==> src/rtl/bcd_pkg.sv <==
// Shared BCD definitions, also used by the 7-segment decoder blocks.
//   BCD_W       : bits per decimal digit
//   BCD_MAX/MIN : largest / smallest legal digit value
//   bcd_digit_t : one packed BCD digit
//   bcd_valid() : true when a 4-bit code is a legal decimal digit
package bcd_pkg;

  localparam int BCD_W = 4;
  localparam logic [BCD_W-1:0] BCD_MAX = 4'd9;
  localparam logic [BCD_W-1:0] BCD_MIN = 4'd0;

  typedef logic [BCD_W-1:0] bcd_digit_t;

  function automatic logic bcd_valid(input bcd_digit_t d);
    return (d <= BCD_MAX);
  endfunction

endpackage

==> src/rtl/bcd_digit.sv <==
// One decimal digit register of the cascaded BCD counter.
//   clk, rst   : clock, asynchronous active-high reset (q -> 0)
//   clr        : synchronous clear (highest priority)
//   ld, ld_val : synchronous load of an already-validated digit
//   inc, dec   : step up / step down, rolling 9->0 and 0->9
//   q          : registered digit
//   is_max     : q == 9 (feeds the carry chain)
//   is_min     : q == 0 (feeds the borrow chain)
module bcd_digit
  import bcd_pkg::*;
(
  input  logic             clk,
  input  logic             rst,
  input  logic             clr,
  input  logic             ld,
  input  logic [BCD_W-1:0] ld_val,
  input  logic             inc,
  input  logic             dec,
  output logic [BCD_W-1:0] q,
  output logic             is_max,
  output logic             is_min
);

  always_ff @(posedge clk or posedge rst) begin
    if (rst) begin
      q <= BCD_MIN;
    end else if (clr) begin
      q <= BCD_MIN;
    end else if (ld) begin
      q <= ld_val;
    end else if (inc) begin
      q <= (q == BCD_MAX) ? BCD_MIN : q + 4'd1;
    end else if (dec) begin
      q <= (q == BCD_MIN) ? BCD_MAX : q - 4'd1;
    end
  end

  assign is_max = (q == BCD_MAX);
  assign is_min = (q == BCD_MIN);

endmodule

==> src/rtl/bcd_updown_counter.sv <==
// Multi-digit BCD up/down counter with clear, checked parallel load,
// wrap-or-saturate limits and a combinational terminal count.
//   DIGITS   : number of decimal digits (1..8)
//   WRAP     : 1 = wrap at the limits, 0 = saturate at the limits
//   clk, rst : clock, asynchronous active-high reset
//   en, up   : count enable, direction (1 = increment)
//   clr      : synchronous clear (beats load and en)
//   load     : synchronous load of load_val (beats en)
//   load_val : load value, digit i at [4i+3:4i]
//   bcd_out  : registered count, same packing as load_val
//   tc       : terminal count, high while a wrap/saturate step is requested
//   load_err : one-cycle pulse after a load with a non-BCD digit
module bcd_updown_counter
  import bcd_pkg::*;
#(
  parameter int DIGITS = 4,
  parameter bit WRAP   = 1'b1
) (
  input  logic                  clk,
  input  logic                  rst,
  input  logic                  en,
  input  logic                  up,
  input  logic                  clr,
  input  logic                  load,
  input  logic [4*DIGITS-1:0]   load_val,
  output logic [4*DIGITS-1:0]   bcd_out,
  output logic                  tc,
  output logic                  load_err
);

  logic [DIGITS-1:0] is_max;
  logic [DIGITS-1:0] is_min;
  logic [DIGITS-1:0] inc_vec;
  logic [DIGITS-1:0] dec_vec;
  logic              all_max;
  logic              all_min;
  logic              load_ok;
  logic              count_req;
  logic              cnt_up;
  logic              cnt_dn;
  logic              ld_go;

  // Load validation: every digit must be 0..9.
  always_comb begin
    load_ok = 1'b1;
    for (int i = 0; i < DIGITS; i++) begin
      load_ok = load_ok & bcd_valid(load_val[BCD_W*i +: BCD_W]);
    end
  end

  assign all_max   = &is_max;
  assign all_min   = &is_min;
  // A rejected load still blocks counting for that cycle.
  assign count_req = en & ~clr & ~load;
  assign tc        = count_req & (up ? all_max : all_min);

  // In saturate mode the step at a limit is simply suppressed.
  assign cnt_up = count_req &  up & ~(all_max & ~WRAP);
  assign cnt_dn = count_req & ~up & ~(all_min & ~WRAP);
  assign ld_go  = load & load_ok & ~clr;

  // Ripple carry/borrow: digit i steps only when all lower digits
  // are at the rollover value for the current direction.
  always_comb begin
    logic run_max;
    logic run_min;
    run_max = 1'b1;
    run_min = 1'b1;
    inc_vec = '0;
    dec_vec = '0;
    for (int i = 0; i < DIGITS; i++) begin
      inc_vec[i] = cnt_up & run_max;
      dec_vec[i] = cnt_dn & run_min;
      run_max    = run_max & is_max[i];
      run_min    = run_min & is_min[i];
    end
  end

  for (genvar g = 0; g < DIGITS; g++) begin : g_digit
    bcd_digit u_digit (
      .clk    (clk),
      .rst    (rst),
      .clr    (clr),
      .ld     (ld_go),
      .ld_val (load_val[BCD_W*g +: BCD_W]),
      .inc    (inc_vec[g]),
      .dec    (dec_vec[g]),
      .q      (bcd_out[BCD_W*g +: BCD_W]),
      .is_max (is_max[g]),
      .is_min (is_min[g])
    );
  end

  always_ff @(posedge clk or posedge rst) begin
    if (rst) begin
      load_err <= 1'b0;
    end else begin
      load_err <= ~clr & load & ~load_ok;
    end
  end

endmodule

==> config.mk <==
export PLATFORM = asap7
export DESIGN_NAME = bcd_updown_counter
export DESIGN_NICKNAME = d
export VERILOG_FILES = /design/src/rtl/bcd_pkg.sv /design/src/rtl/bcd_digit.sv /design/src/rtl/bcd_updown_counter.sv
export SDC_FILE = /design/constraint.sdc
export NUM_CORES = 1
export LEC_CHECK = 0
export ABC_AREA = 1
export BUFFER_PORTS_ARGS = -buffer_cell BUFx2_ASAP7_75t_R
export CORE_ASPECT_RATIO = 1.4
export CORE_MARGIN = 1
export CORE_UTILIZATION = 40
export CORNER = WC
export CTS_CLUSTER_DIAMETER = 20
export DETAILED_ROUTE_END_ITERATION = 8
export GPL_TIMING_DRIVEN = 0
export SLEW_MARGIN = 20
export SYNTH_ARGS = -nofsm -noshare
export SYNTH_HDL_FRONTEND = slang
export SYNTH_SLANG_ARGS = --single-unit
==> constraint.sdc <==
# times in ps, capacitances in fF
create_clock -name clk -period 530 [get_ports clk]
set_input_delay 79.5 -clock clk [delete_from_list [all_inputs] [get_ports clk]]
set_output_delay 79.5 -clock clk [all_outputs]
set_load 2 [all_outputs]
## Word level (Yosys, flattened, before mapping)

Index checks and enable logic that the tools add are counted.

- RAM bits: 0
- Output and inout bits: 18
- Bits in latches: 0
- Logic and storage cells: 82
- Input bits: 22
- Memories: 0
- Bits in registers: 17
- ROM bits: 0

- Reductions and logical operators: 10
- Divide/modulo/power cells: 0
- Equality and inequality tests: 4
- Shift operators: 0
- Add/sub/neg operators: 8
- Bitwise logic cells: 26
- Mux-type cells: 25
- Multipliers: 0
- Magnitude comparators: 4

Operators with widths:

| kind | number |
|---|---|
| 4-bit 2-to-1 mux | 24 |
| 1-bit bitwise AND | 22 |
| 4-bit by 1-bit adder with 4-bit output, second input constant | 4 |
| 4-bit == test, second input constant | 4 |
| 4-bit less-or-equal comparator, second input constant | 4 |
| 4-bit logical NOT | 4 |
| 4-bit nonzero test | 4 |
| 4-bit by 1-bit subtractor with 4-bit output, second input constant | 4 |
| 4-bit AND reduction | 2 |
| 1-bit NOT | 4 |
| 1-bit 2-to-1 mux | 1 |

## Depth between registers and ports, before layout

Gate-level depths: netlist of run 1.

- Depth in word-level cells: 9
- Gate-level depth with buffers: 10
- Mapped depth without buffers: 10

## By module

A second synthesis of run 1 with hierarchy kept.

- Cell total of the unflattened synthesis: 269
- Area total of the unflattened synthesis: 30.574 um^2

Modules (own cells, without submodules):

| module | instances | cells each | seq. area each (um^2) | area each (um^2) |
|---|---|---|---|---|
| bcd_digit | 4 | 57 | 1.516 | 6.634 |
| bcd_updown_counter | 1 | 41 | 0.379 | 4.039 |

## Worst setup path before layout of run 1

OpenSTA, ideal clock, no wires.

- Path type: reg2out
- Start: register g_digit[0].u_digit.q[1]
- End: output port tc
- Slack: 39.4 ps
- Path buffers: 0
- Arrival time: 411.1 ps
- Required time: 450.5 ps
- Stages on the path, launching flop included: 9
- Cell sequence: DFFASRHQNx1 > NAND2x1 > OR3x1 > NOR2x1 > NAND2x1 > NOR2x1 > INVx2 > NOR2x1 > AO21x1

- Word-level cells in the longest chain between the ends: 4
- Elaborated cells on any way between the ends: 6
- Those cells by class: 1 x eq/ne; 1 x mux; 1 x bitwise; 3 x reduce/logical

Ends and longest elaborated chain:

| item | line | RTL |
|---|---|---|
| start: declaration | bcd_digit.sv:19 | `output logic [BCD_W-1:0] q,` |
| start signal: assignment | bcd_digit.sv:30 | `q <= ld_val;` |
| start signal: assignment | bcd_digit.sv:32 | `q <= (q == BCD_MAX) ? BCD_MIN : q + 4'd1;` |
| start signal: assignment | bcd_digit.sv:34 | `q <= (q == BCD_MIN) ? BCD_MAX : q - 4'd1;` |
| 4-bit == test / 4-bit logical NOT (equally long branches) | bcd_digit.sv:38, bcd_digit.sv:39 |  |
| 4-bit AND reduction (on tied branches) | bcd_updown_counter.sv:51, bcd_updown_counter.sv:52 |  |
| 1-bit 2-to-1 mux (*) | bcd_updown_counter.sv:55 | `assign tc = count_req & (up ? all_max : all_min);` |
| 1-bit bitwise AND (*) | bcd_updown_counter.sv:55 |  |
| end: declaration | bcd_updown_counter.sv:27 | `output logic tc,` |

Every way passes the cells marked *; elsewhere a longest branch is shown, timed or not.

## Worst setup path after layout of run 1

- Start: register g_digit[1].u_digit.q[0]
- End: output port tc

- Word-level cells in the longest chain between the ends: 4
- Elaborated cells on any way between the ends: 6
- Those cells by class: 1 x eq/ne; 1 x mux; 1 x bitwise; 3 x reduce/logical

Ends and longest elaborated chain:

| item | line |
|---|---|
| start: declaration | bcd_digit.sv:19 |
| start signal: assignment | bcd_digit.sv:30 |
| start signal: assignment | bcd_digit.sv:32 |
| start signal: assignment | bcd_digit.sv:34 |
| 4-bit == test / 4-bit logical NOT (equally long branches) | bcd_digit.sv:38, bcd_digit.sv:39 |
| 4-bit AND reduction (on tied branches) | bcd_updown_counter.sv:51, bcd_updown_counter.sv:52 |
| 1-bit 2-to-1 mux (*) | bcd_updown_counter.sv:55 |
| 1-bit bitwise AND (*) | bcd_updown_counter.sv:55 |

Marks and branches as above.

==> results by group, run 1 <==
Status
  • Status: finished, violations left
  • Failing checks: negative setup slack

Drt
  • Via Count: 2,276
  • First-pass DRT Iterations: 3
  • WL/cell: 1.55 um
  • DRC violations left: 0
  • Routed length on M2: 215 um
  • DR top layer: M5
  • Routed wl M3: 346 um
  • Remaining antenna violation count: 0
  • DRT iter0 DRCs: 11
  • M4 routed WL: 29 um
  • Vias per inst: 5.73
  • Drt total wl: 615 um

Timing
  • Period utilisation layout: 100%
  • Min Tclk post-route: 530 ps
  • Unrepaired setup endpoints after global routing: yes
  • Post-route setup slack: -0.347 ps
  • Rel. slew slack: 62.2%
  • # setup viols final: 1
  • Clk_skew: 5.85 ps
  • Slew Viols, Final: 0
  • Fmax: 1890 MHz
  • Final TNS setup: -0.347 ps
  • Worst slew pin tran: 121 ps
  • Final hold violations: 0
  • Hold Slack: 15.7 ps

Synth
  • Synth Flop Type: DFFASRHQNx1
  • Most common cell in the netlist: NAND2x1
  • Async S/R FF share, synth: 100%
  • XOR/XNOR share of the synthesized area: 5.52%
  • Simple-Gate Fraction of Synth Area: 42.1%
  • Share of the synthesized area in the top cell type: 22.2%
  • Seq cells post-synth: 17
  • Leading area contributor after synthesis: DFFASRHQNx1
  • Synthesized cell area: 29.1 um^2
  • Sequential area share after synthesis: 22.2%
  • Adder-Cell Fraction of Synth Area: 0%
  • Synth cell types: 30
  • Complex-gate fraction of the synthesized area: 21.9%
  • Syn avg cell area: 0.120 um^2
  • Top cells by area, synth: DFFASRHQNx1 22%, NAND2x1 11%, OAI21x1 10%
  • Largest family of logic cells by synthesized area: simple AND/OR/NAND/NOR gates
  • Gate Count Post-Synth: 243
  • Commonest cells post-synth: 35 x NAND2x1, 26 x OAI21x1, 25 x NOR2x1
  • Synth warn: 1

Setup path
  • Req. time, crit path: 451 ps
  • Crit Path Category: reg2out
  • Slowest CP cell: DFFASRHQNx1
  • Worst reg2reg path depth: 11
  • Stages on the worst setup path: 11
  • Critical-path maximum fanout: 2
  • Worst Path Arrival: 451 ps
  • Cell mode on critical path: NOR2x1
  • Worst Path Buf+Inv: 4
  • Critical path, cell by cell: BUFx6f, NAND2x2, NOR2x1, NAND2x1, INVx1, NAND2x1, NOR2x1, INVx2, NOR2x1, AO21x1, BUFx3
  • CP top delay family: simple AND/OR/NAND/NOR gates
  • Critical path startpoint category: flip-flop
  • Crit path largest cell delay: 101 ps
  • Worst setup EP type: primary output

Floorplanning
  • Die Footprint: 111 um^2
  • Vert. Die Dim: 12.1 um
  • Die X: 9.20 um
  • I/O Pins: 40
  • Core Footprint: 71.2 um^2
  • Number of placement rows: 37
  • Starting Density: 40.8%

CTS
  • Max clock buf depth: 2
  • Skew-Pair Late Insertion Delay: 67 ps
  • # clock sinks: 17
  • CTS Buf Count: 3
  • Clock slew at the register clock pins of the worst setup and hold paths: 50 ps
  • Clock Tree Root: BUFx2
  • CTS tree: done
  • # H-tree levels: 1

Power and ir drop
  • Flop pwr share: 25.1%
  • Leakage: 430 nW
  • Power Total: 105 uW
  • Int Pwr: 56.3 uW
  • PD cells: 2850 nW/um^2
  • Psw: 48.3 uW
  • Max rail drop VDD: 0.788 mV
  • Logic gate share of total power: 59.8%
  • Sw frac: 46.0%
  • Clock share of power: 15.1%

Placement
  • Place WS: -14.2 ps
  • IO Port Bufs: 39
  • Hpwl dp: 505 um
  • Area post-placement: 34.8 um^2
  • Gpl congestion: 0.548

Cells and area
  • Fillers: 444
  • Fin area: 36.8 um^2
  • Multi-input gate area: 20.3 um^2
  • Layout cell share with drive strength beyond 1: 39.9%
  • # nets final: 346
  • Sequential Area: 6.44 um^2
  • Antenna fix cells: 0
  • P&R area growth vs syn: 26.6%

Job
  • # Max-Cap Violations: 0

Global routing
  • Vias in the first global route: 2,259
  • Largest net degree at the start of global routing: 18
  • GRT overflow: 0
  • First-pass GRT wire length: 1.02 mm
  • Total GRT Usage: 7.07%

Min path
  • Tightest Hold Check Type: in2async
## registers in the layout, summed over array words and instances (netlist names)
signal             flops
load_err               1
g_digit.u_digit.q     16
## layer usage
layer / GRT usage [%] / vias to the layer above
M1: - / 928
M2: 14.1 / 1233
M3: 16.4 / 88
M4: 1.20 / 27
M5: 2.20 / 0
M6: 0 / 0
M7: 0 / -
## cell type report
| type | count | area share, % |
|---|---|---|
| multi-input combinational | 184 | 55.0 |
| sequential | 17 | 17.5 |
| timing repair buffer | 60 | 12.3 |
| tap | 74 | 5.86 |
| inverter | 38 | 5.63 |
| tie | 17 | 2.02 |
| buffer | 3 | 0.832 |
| clock buffer | 4 | 0.792 |
## cell usage in the layout (no fill, tap or decap), drive strengths merged
cell,count
OR4,4
AO21,11
DFFASRHQN,17
INV,38
OA21,6
NAND3,14
AO32,1
NAND2,41
XOR2,10
NOR2,32
BUF,67
AOI21,9
OAI21,26
OAI22,4
AND4,1
OR3,3
AND3,10
OR2,4
TIEHI,17
AND2,8
## power by group through the flow
| stage | Sequential [mW] | Clock, mW | Combinational, mW |
|---|---|---|---|
| 6_report | 0.0263 | 0.0159 | 0.0628 |
| 5_1_grt | 0.0265 | 0.0171 | 0.0666 |
| 4_1_cts | 0.0263 | 0.0162 | 0.0625 |
| 3_5_place_dp | 0.0279 | 0 | 0.0592 |
| 3_3_place_gp | 0.0279 | 0 | 0.0590 |
| 2_1_floorplan | 0.0276 | 0 | 0.0483 |
## metrics by stage
step	std cells	utilization, %
finish	397	51.7
global route	397	51.7
CTS	393	51.1
detailed placement	372	48.8
global placement	372	48.8
floorplan	259	-
## worst paths after layout
kind	slack [ps]	to	start
min in group clk	35	g_digit[0].u_digit.q[2]$_DFFE_PP0P_	load_val[2]
min reg2reg	114	g_digit[2].u_digit.q[0]$_DFFE_PP0P_	g_digit[2].u_digit.q[0]$_DFFE_PP0P_
max	-0.3	tc	g_digit[1].u_digit.q[0]$_DFFE_PP0P_
max reg2reg	70	g_digit[2].u_digit.q[0]$_DFFE_PP0P_	g_digit[0].u_digit.q[2]$_DFFE_PP0P_
min	16	g_digit[0].u_digit.q[3]$_DFFE_PP0P_	rst
max in group asynchronous	435	g_digit[2].u_digit.q[1]$_DFFE_PP0P_	rst
## logic make-up (layout without fill, tap and decap cells)
logic type / after synthesis / count (layout)
flops: 17 / 17
buf+inv: 41 / 105
compound gates: 57 / 57
xor+xnor: 10 / 10
simple gates: 117 / 117
other cells: 1 / 17
## repair_timing
| item | in CTS | in global routing |
|---|---|---|
| resized for setup | 3 | 0 |
| setup endpoints to repair | 1 | 1 |
| setup buffers | 17 | 2 |
| hold buffers | 0 | 0 |
| pin swaps | 3 | 1 |
| hold endpoints to repair | 0 | 0 |
Note: power is estimated with default switching activity, not from simulation.
==> run 2, diff against run 1 <==
ABC_AREA = unset   (was 1)
CORE_MARGIN = 1.5   (was 1)
CORE_UTILIZATION = 25   (was 40)
==> run 2 against run 1 <==
  * The flow still finishes with violations (negative setup slack)
  * Via count rose by 6.4%
  * Synthesized cell count shrank 4.5%
  * Clock power is 21% higher
  * Routed wire length rose by 14%
  * Core utilization fell by 18 points
  * Sequential share of layout area rose by 1.1 points
  * Critical path type unchanged
==> results by group, run 2 <==
Status
  • Status: finished, violations left (unchanged)
  • Failing checks: negative setup slack (unchanged)

CTS
  • Skew-Pair Late Insertion Delay: 74 ps (was 67 ps)
  • # clock sinks: 17 (unchanged)
  • CTS Buf Count: 3 (unchanged)
  • CTS tree: done (unchanged)
  • Max clock buf depth: 2 (unchanged)
  • # H-tree levels: 1 (unchanged)
  • Clock Tree Root: BUFx4 (was BUFx2)
  • Clock slew at the register clock pins of the worst setup and hold paths: 32 ps (was 50 ps)

Drt
  • First-pass DRT Iterations: 3 (unchanged)
  • WL/cell: 1.80 um (was 1.55 um)
  • Drt total wl: 701 um (was 615 um)
  • DRT iter0 DRCs: 57 (was 11)
  • DRC violations left: 0 (unchanged)
  • Vias per inst: 6.23 (was 5.73)
  • Remaining antenna violation count: 0 (unchanged)
  • Via Count: 2,422 (was 2,276)

Synth
  • Synth Flop Type: DFFASRHQNx1 (unchanged)
  • Async S/R FF share, synth: 100% (unchanged)
  • Synth warn: 1 (unchanged)
  • Share of the synthesized area in the top cell type: 24.0% (was 22.2%)
  • Most common cell in the netlist: AO21x1 (was NAND2x1)
  • Synth cell types: 35 (was 30)
  • Commonest cells post-synth: 25 x AO21x1, 23 x INVx1, 17 x DFFASRHQNx1 (was 35 x NAND2x1, 26 x OAI21x1, 25 x NOR2x1)
  • Sequential area share after synthesis: 24.0% (was 22.2%)
  • Syn avg cell area: 0.116 um^2 (was 0.120 um^2)
  • Top cells by area, synth: DFFASRHQNx1 24%, AO21x1 8.1%, OR3x1 4.9% (was DFFASRHQNx1 22%, NAND2x1 11%, OAI21x1 10%)
  • Seq cells post-synth: 17 (unchanged)
  • Synthesized cell area: 26.8 um^2 (was 29.1 um^2)
  • Leading area contributor after synthesis: DFFASRHQNx1 (unchanged)
  • Gate Count Post-Synth: 232 (was 243)

Min path
  • Tightest Hold Check Type: in2async (unchanged)

Floorplanning
  • Core Footprint: 103 um^2 (was 71.2 um^2)
  • I/O Pins: 40 (unchanged)
  • Die X: 11.8 um (was 9.20 um)
  • Number of placement rows: 44 (was 37)
  • Vert. Die Dim: 15.3 um (was 12.1 um)
  • Starting Density: 26.0% (was 40.8%)
  • Die Footprint: 179 um^2 (was 111 um^2)

Timing
  • Unrepaired setup endpoints after global routing: yes (unchanged)
  • Worst slew pin tran: 110 ps (was 121 ps)
  • Clk_skew: 3.17 ps (was 5.85 ps)
  • Slew Viols, Final: 0 (unchanged)
  • Fmax: 1810 MHz (was 1890 MHz)
  • Post-route setup slack: -22.0 ps (was -0.347 ps)
  • Min Tclk post-route: 552 ps (was 530 ps)
  • Rel. slew slack: 65.6% (was 62.2%)
  • # setup viols final: 1 (unchanged)
  • Period utilisation layout: 104% (was 100%)
  • Final TNS setup: -22.0 ps (was -0.347 ps)
  • Final hold violations: 0 (unchanged)

Placement
  • Hpwl dp: 556 um (was 505 um)
  • Gpl congestion: 0.544 (was 0.548)
  • IO Port Bufs: 39 (unchanged)

Setup path
  • Worst Path Arrival: 472 ps (was 451 ps)
  • FF-to-FF Start: g_digit[0].u_digit.q[0]$_DFFE_PP0P_ (was g_digit[0].u_digit.q[2]$_DFFE_PP0P_)
  • Worst setup EP type: primary output (unchanged)
  • Critical-path maximum fanout: 3 (was 2)
  • Critical path, cell by cell: BUFx3, AND5x1, AND5x1, AND3x1, AO21x1, AND3x1, BUFx3 (was BUFx6f, NAND2x2, NOR2x1, NAND2x1, INVx1, NAND2x1, NOR2x1, INVx2, NOR2x1, AO21x1, BUFx3)
  • Slowest CP cell: DFFASRHQNx1 (unchanged)
  • FF-to-FF setup slack: 3 ps (was 70 ps)
  • Crit Path Category: reg2out (unchanged)
  • Req. time, crit path: 451 ps (about the same)
  • Critical path startpoint category: flip-flop (unchanged)
  • Worst reg2reg path depth: 9 (was 11)
  • Crit path largest cell delay: 105 ps (was 101 ps)
  • Reg2reg end: g_digit[3].u_digit.q[1]$_DFFE_PP0P_ (was g_digit[2].u_digit.q[0]$_DFFE_PP0P_)

Power and ir drop
  • PD cells: 3780 nW/um^2 (was 2850 nW/um^2)
  • Power Total: 131 uW (was 105 uW)
  • Max rail drop VDD: 0.946 mV (was 0.788 mV)
  • Leakage: 401 nW (was 430 nW)

Global routing
  • Vias in the first global route: 2,261 (was 2,259)
  • First-pass GRT wire length: 1.10 mm (was 1.02 mm)
  • Total GRT Usage: 4.74% (was 7.07%)
  • Largest net degree at the start of global routing: 18 (unchanged)
  • GRT overflow: 0 (unchanged)

Cells and area
  • Antenna fix cells: 0 (unchanged)
  • Most frequent cells in the layout: 56 x BUFx2, 25 x AO21x1, 22 x INVx1, 17 x DFFASRHQNx1, 17 x TIEHIx1 (was 60 x BUFx2, 34 x NAND2x1, 26 x OAI21x1, 25 x NOR2x1, 20 x INVx1)
  • Top reg by flops: g_digit.u_digit.q (unchanged)
  • Most common cell after layout, fill and taps aside: BUFx2 (unchanged)
  • # nets final: 324 (was 346)
  • Layout cell share with drive strength beyond 1: 41.2% (was 39.9%)
  • P&R area growth vs syn: 28.8% (was 26.6%)
  • Largest registers: g_digit.u_digit.q x16, load_err x1 (unchanged)
  • Number of flip-flops in the largest register: 16 (unchanged)
  • Final Core Density: 33.5% (was 51.7%)

Job
  • # Max-Cap Violations: 0 (unchanged)
-- run 2: where the power goes --
part / leakage, nW / internal, mW / switching, mW / total [mW]
Combinational: 361 / 0.0422 / 0.0400 / 0.0825
Sequential: 34.2 / 0.0266 / 0.00243 / 0.0290
Clock: 5.89 / 0.00943 / 0.00988 / 0.0193
-- run 2: per-layer routing --
layer | GRT usage (%) | vias to the layer above | wire length, um
M1 | - | 952 | -
M2 | 9.33 | 1310 | 239
M3 | 10.7 | 134 | 377
M4 | 1.21 | 26 | 56
M5 | 1.53 | 0 | 27
M6 | 0 | 0 | 0
M7 | 0 | - | 0
-- run 2: cells by family after synthesis --
family,Yosys count,synth area share [%]
XOR/XNOR,8,4.78
AND/OR/NAND/NOR,88,30.8
flip-flops,17,24.0
buffers and inverters,47,11.0
other,1,0.163
AO/OA/AOI/OAI,71,29.3
-- run 2: cell type report --
| class | instances | area [um^2] |
|---|---|---|
| Tap cell | 88 | 2.57 |
| Tie cell | 17 | 0.744 |
| Clock buffer | 4 | 0.379 |
| Fill cell | 534 | 68.7 |
| Inverter | 27 | 1.27 |
| Timing Repair Buffer | 49 | 3.69 |
| Multi-Input combinational cell | 167 | 17.5 |
| Buffer | 20 | 1.98 |
| Sequential cell | 17 | 6.44 |
-- run 2: through the flow --
stage	instance area (um^2)	hold WS, ps	cells	setup WS, ps
after floorplan	27.5	80.1	248	26.7
after global placement	33.0	108	375	-19.3
after detailed placement	33.0	107	375	-17.0
after CTS	34.1	31.1	385	-19.4
after global routing	34.6	13.4	389	-33.7
final	34.6	14.0	389	-22.0
-- run 2: critical path, delay by kind of cell, from the launching register on --
family / cells / cell delay, ps
compound gates: 1 / 24
simple gates: 4 / 202
flops: 1 / 105
buf+inv: 2 / 67
-- run 2: worst max-delay path by stage --
stage / from / cells after the start / to / slack, ps
after global placement: clr / 8 / g_digit[3].u_digit.q[1]$_DFFE_PP0P_ / -19
after detailed placement: clr / 8 / g_digit[3].u_digit.q[2]$_DFFE_PP0P_ / -17
final: g_digit[0].u_digit.q[3]$_DFFE_PP0P_ / 7 / tc / -22
after global routing: g_digit[0].u_digit.q[3]$_DFFE_PP0P_ / 7 / tc / -34
after CTS: g_digit[2].u_digit.q[0]$_DFFE_PP0P_ / 8 / tc / -19
after floorplan: g_digit[1].u_digit.q[3]$_DFFE_PP0P_ / 7 / g_digit[3].u_digit.q[1]$_DFFE_PP0P_ / 27
-- run 2: what timing repair did --
action,CTS,global route
pin swaps,2,0
gates resized for setup,11,2
setup buffers,6,2
hold buffers,0,0
endpoints found under the setup margin,3,2
==> run 3, diff against run 2 <==
PLACE_DENSITY_LB_ADDON = 0.12   (was unset)
==> run 3 against run 2 <==
  * The run still ends with negative setup slack unresolved
  * Routed wire length rose by 10%
  * Core utilization grew 1.1 points
  * Clock skew up 0.36 ps
  * Cell count increased by 2.3%
  * Global-route usage increased by 0.53 points
  * Largest power group unchanged
==> results by group, run 3 (synthesis gave the netlist of run 2 again) <==
Min path
  • Tightest Hold Check Type: in2async (unchanged)

CTS
  • CTS tree: done (unchanged)
  • # clock sinks: 17 (unchanged)
  • CTS Buf Count: 3 (unchanged)
  • Max clock buf depth: 2 (unchanged)
  • Clock slew at the register clock pins of the worst setup and hold paths: 32 ps (about the same)
  • Clock Tree Root: BUFx4 (unchanged)
  • Skew-Pair Late Insertion Delay: 74 ps (about the same)
  • # H-tree levels: 1 (unchanged)

Power and ir drop
  • PD cells: 3780 nW/um^2 (about the same)
  • Leakage: 417 nW (was 401 nW)
  • Max rail drop VDD: 0.935 mV (was 0.946 mV)

Cells and area
  • Largest registers: g_digit.u_digit.q x16, load_err x1 (unchanged)
  • Antenna fix cells: 0 (unchanged)
  • Number of flip-flops in the largest register: 16 (unchanged)
  • Most common cell after layout, fill and taps aside: BUFx2 (unchanged)
  • Layout cell share with drive strength beyond 1: 43.2% (was 41.2%)
  • Top reg by flops: g_digit.u_digit.q (unchanged)
  • P&R area growth vs syn: 32.9% (was 28.8%)
  • Final Core Density: 34.5% (was 33.5%)
  • Most frequent cells in the layout: 64 x BUFx2, 25 x AO21x1, 23 x INVx1, 17 x DFFASRHQNx1, 17 x TIEHIx1 (was 56 x BUFx2, 25 x AO21x1, 22 x INVx1, 17 x DFFASRHQNx1, 17 x TIEHIx1)
  • # nets final: 333 (was 324)

Setup path
  • Worst Path Arrival: 457 ps (was 472 ps)
  • Crit Path Category: reg2out (unchanged)
  • FF-to-FF Start: g_digit[1].u_digit.q[0]$_DFFE_PP0P_ (was g_digit[0].u_digit.q[0]$_DFFE_PP0P_)
  • Critical-path maximum fanout: 3 (unchanged)
  • Worst reg2reg path depth: 8 (was 9)
  • Worst setup EP type: primary output (unchanged)
  • Crit path from: g_digit[2].u_digit.q[0]$_DFFE_PP0P_ (was g_digit[0].u_digit.q[3]$_DFFE_PP0P_)
  • Req. time, crit path: 451 ps (about the same)
  • Critical path startpoint category: flip-flop (unchanged)

Timing
  • Worst slew pin tran: 112 ps (was 110 ps)
  • Rel. slew slack: 65.1% (was 65.6%)
  • Unrepaired setup endpoints after global routing: yes (unchanged)
  • Hold Slack: 21.9 ps (was 14.0 ps)
  • Fmax: 1860 MHz (was 1810 MHz)
  • Slew Viols, Final: 0 (unchanged)
  • Final hold violations: 0 (unchanged)
  • Min Tclk post-route: 537 ps (was 552 ps)
  • Period utilisation layout: 101% (was 104%)
  • Post-route setup slack: -6.55 ps (was -22.0 ps)
  • # setup viols final: 1 (unchanged)
  • Clk_skew: 3.54 ps (was 3.17 ps)

Floorplanning
  • I/O Pins: 40 (unchanged)
  • Die X: 11.8 um (unchanged)
  • Number of placement rows: 44 (unchanged)
  • Vert. Die Dim: 15.3 um (unchanged)
  • Starting Density: 26.0% (unchanged)
  • Core Footprint: 103 um^2 (unchanged)
  • Die Footprint: 179 um^2 (unchanged)

Drt
  • Remaining antenna violation count: 0 (unchanged)
  • Via Count: 2,457 (was 2,422)
  • DRT iter0 DRCs: 49 (was 57)
  • Vias per inst: 6.17 (was 6.23)
  • First-pass DRT Iterations: 4 (was 3)
  • DRC violations left: 0 (unchanged)
  • Drt total wl: 774 um (was 701 um)
  • WL/cell: 1.94 um (was 1.80 um)

Job
  • # Max-Cap Violations: 0 (unchanged)

Global routing
  • Vias in the first global route: 2,310 (was 2,261)
  • Largest net degree at the start of global routing: 11 (was 18)
  • First-pass GRT wire length: 1.19 mm (was 1.10 mm)
  • GRT overflow: 0 (unchanged)
  • Total GRT Usage: 5.27% (was 4.74%)

Status
  • Failing checks: negative setup slack (unchanged)
  • Status: finished, violations left (unchanged)

Placement
  • Gpl congestion: 0.536 (was 0.544)
  • Hpwl dp: 595 um (was 556 um)
  • IO Port Bufs: 39 (unchanged)
## run 3: critical path, stage by stage (launching register included)
cell and delay [ps]:
DFFASRHQNx1 100, BUFx6f 34, AND2x4 29, AND3x4 42
AND5x2 50, AND3x1 38, AO21x1 24, AND3x1 37
BUFx3 29
## run 3: path summary, 6_finish.rpt
path	to	slack [ps]
max in group asynchronous	g_digit[1].u_digit.q[2]$_DFFE_PP0P_	392
min in group clk	g_digit[0].u_digit.q[0]$_DFFE_PP0P_	35
setup / recovery	tc	-7
hold / removal	load_err$_DFF_PP0_	22
setup reg to reg	g_digit[3].u_digit.q[1]$_DFFE_PP0P_	11
hold reg to reg	g_digit[1].u_digit.q[1]$_DFFE_PP0P_	108
## run 3: per-stage QoR
stage / setup WS, ps / std cells / instance area [um^2] / TNS (ps) / power (mW)
after floorplan: 26.7 / 248 / 27.5 / 0 / 0.0933
after global placement: -28.1 / 375 / 33.0 / -76.0 / 0.108
after detailed placement: -26.5 / 377 / 33.2 / -72.5 / 0.108
after CTS: -6.02 / 393 / 35.3 / -6.02 / 0.134
after global routing: -23.5 / 398 / 35.7 / -35.1 / 0.141
final: -6.55 / 398 / 35.7 / -6.55 / 0.135
## run 3: routing by layer
metal | track usage [%] | routed length, um | up-vias | share of wire [%]
M6 | 0 | 0 | 0 | 0
M7 | 0 | 0 | - | 0
M5 | 2.19 | 33 | 0 | 4.3
M4 | 0.989 | 40 | 25 | 5.2
M2 | 11.0 | 295 | 1367 | 38
M1 | - | - | 970 | -
M3 | 11.2 | 405 | 95 | 52
## run 3: report_power, final
group / total [mW] / switching [mW] / internal, mW
clock: 0.0193 / 0.00989 / 0.00943
combinational: 0.0868 / 0.0417 / 0.0447
sequential: 0.0288 / 0.00224 / 0.0266
total: 0.135 / 0.0539 / 0.0807
## run 3: what timing repair did
item                       in CTS  in global routing
setup buffers                  12                  5
gates resized for setup        13                  0
setup endpoints to repair       3                  4
pin swaps                       3                  1
hold buffers                    0                  0
## run 3: layout make-up
class,count,area [um^2]
Buffer,20,1.97
Clock buffer,4,0.379
Fill cell,567,67.6
Inverter,27,1.25
Multi-Input combinational cell,167,17.9
Sequential cell,17,6.44
Tap cell,88,2.57
Tie cell,17,0.744
Timing Repair Buffer,58,4.37
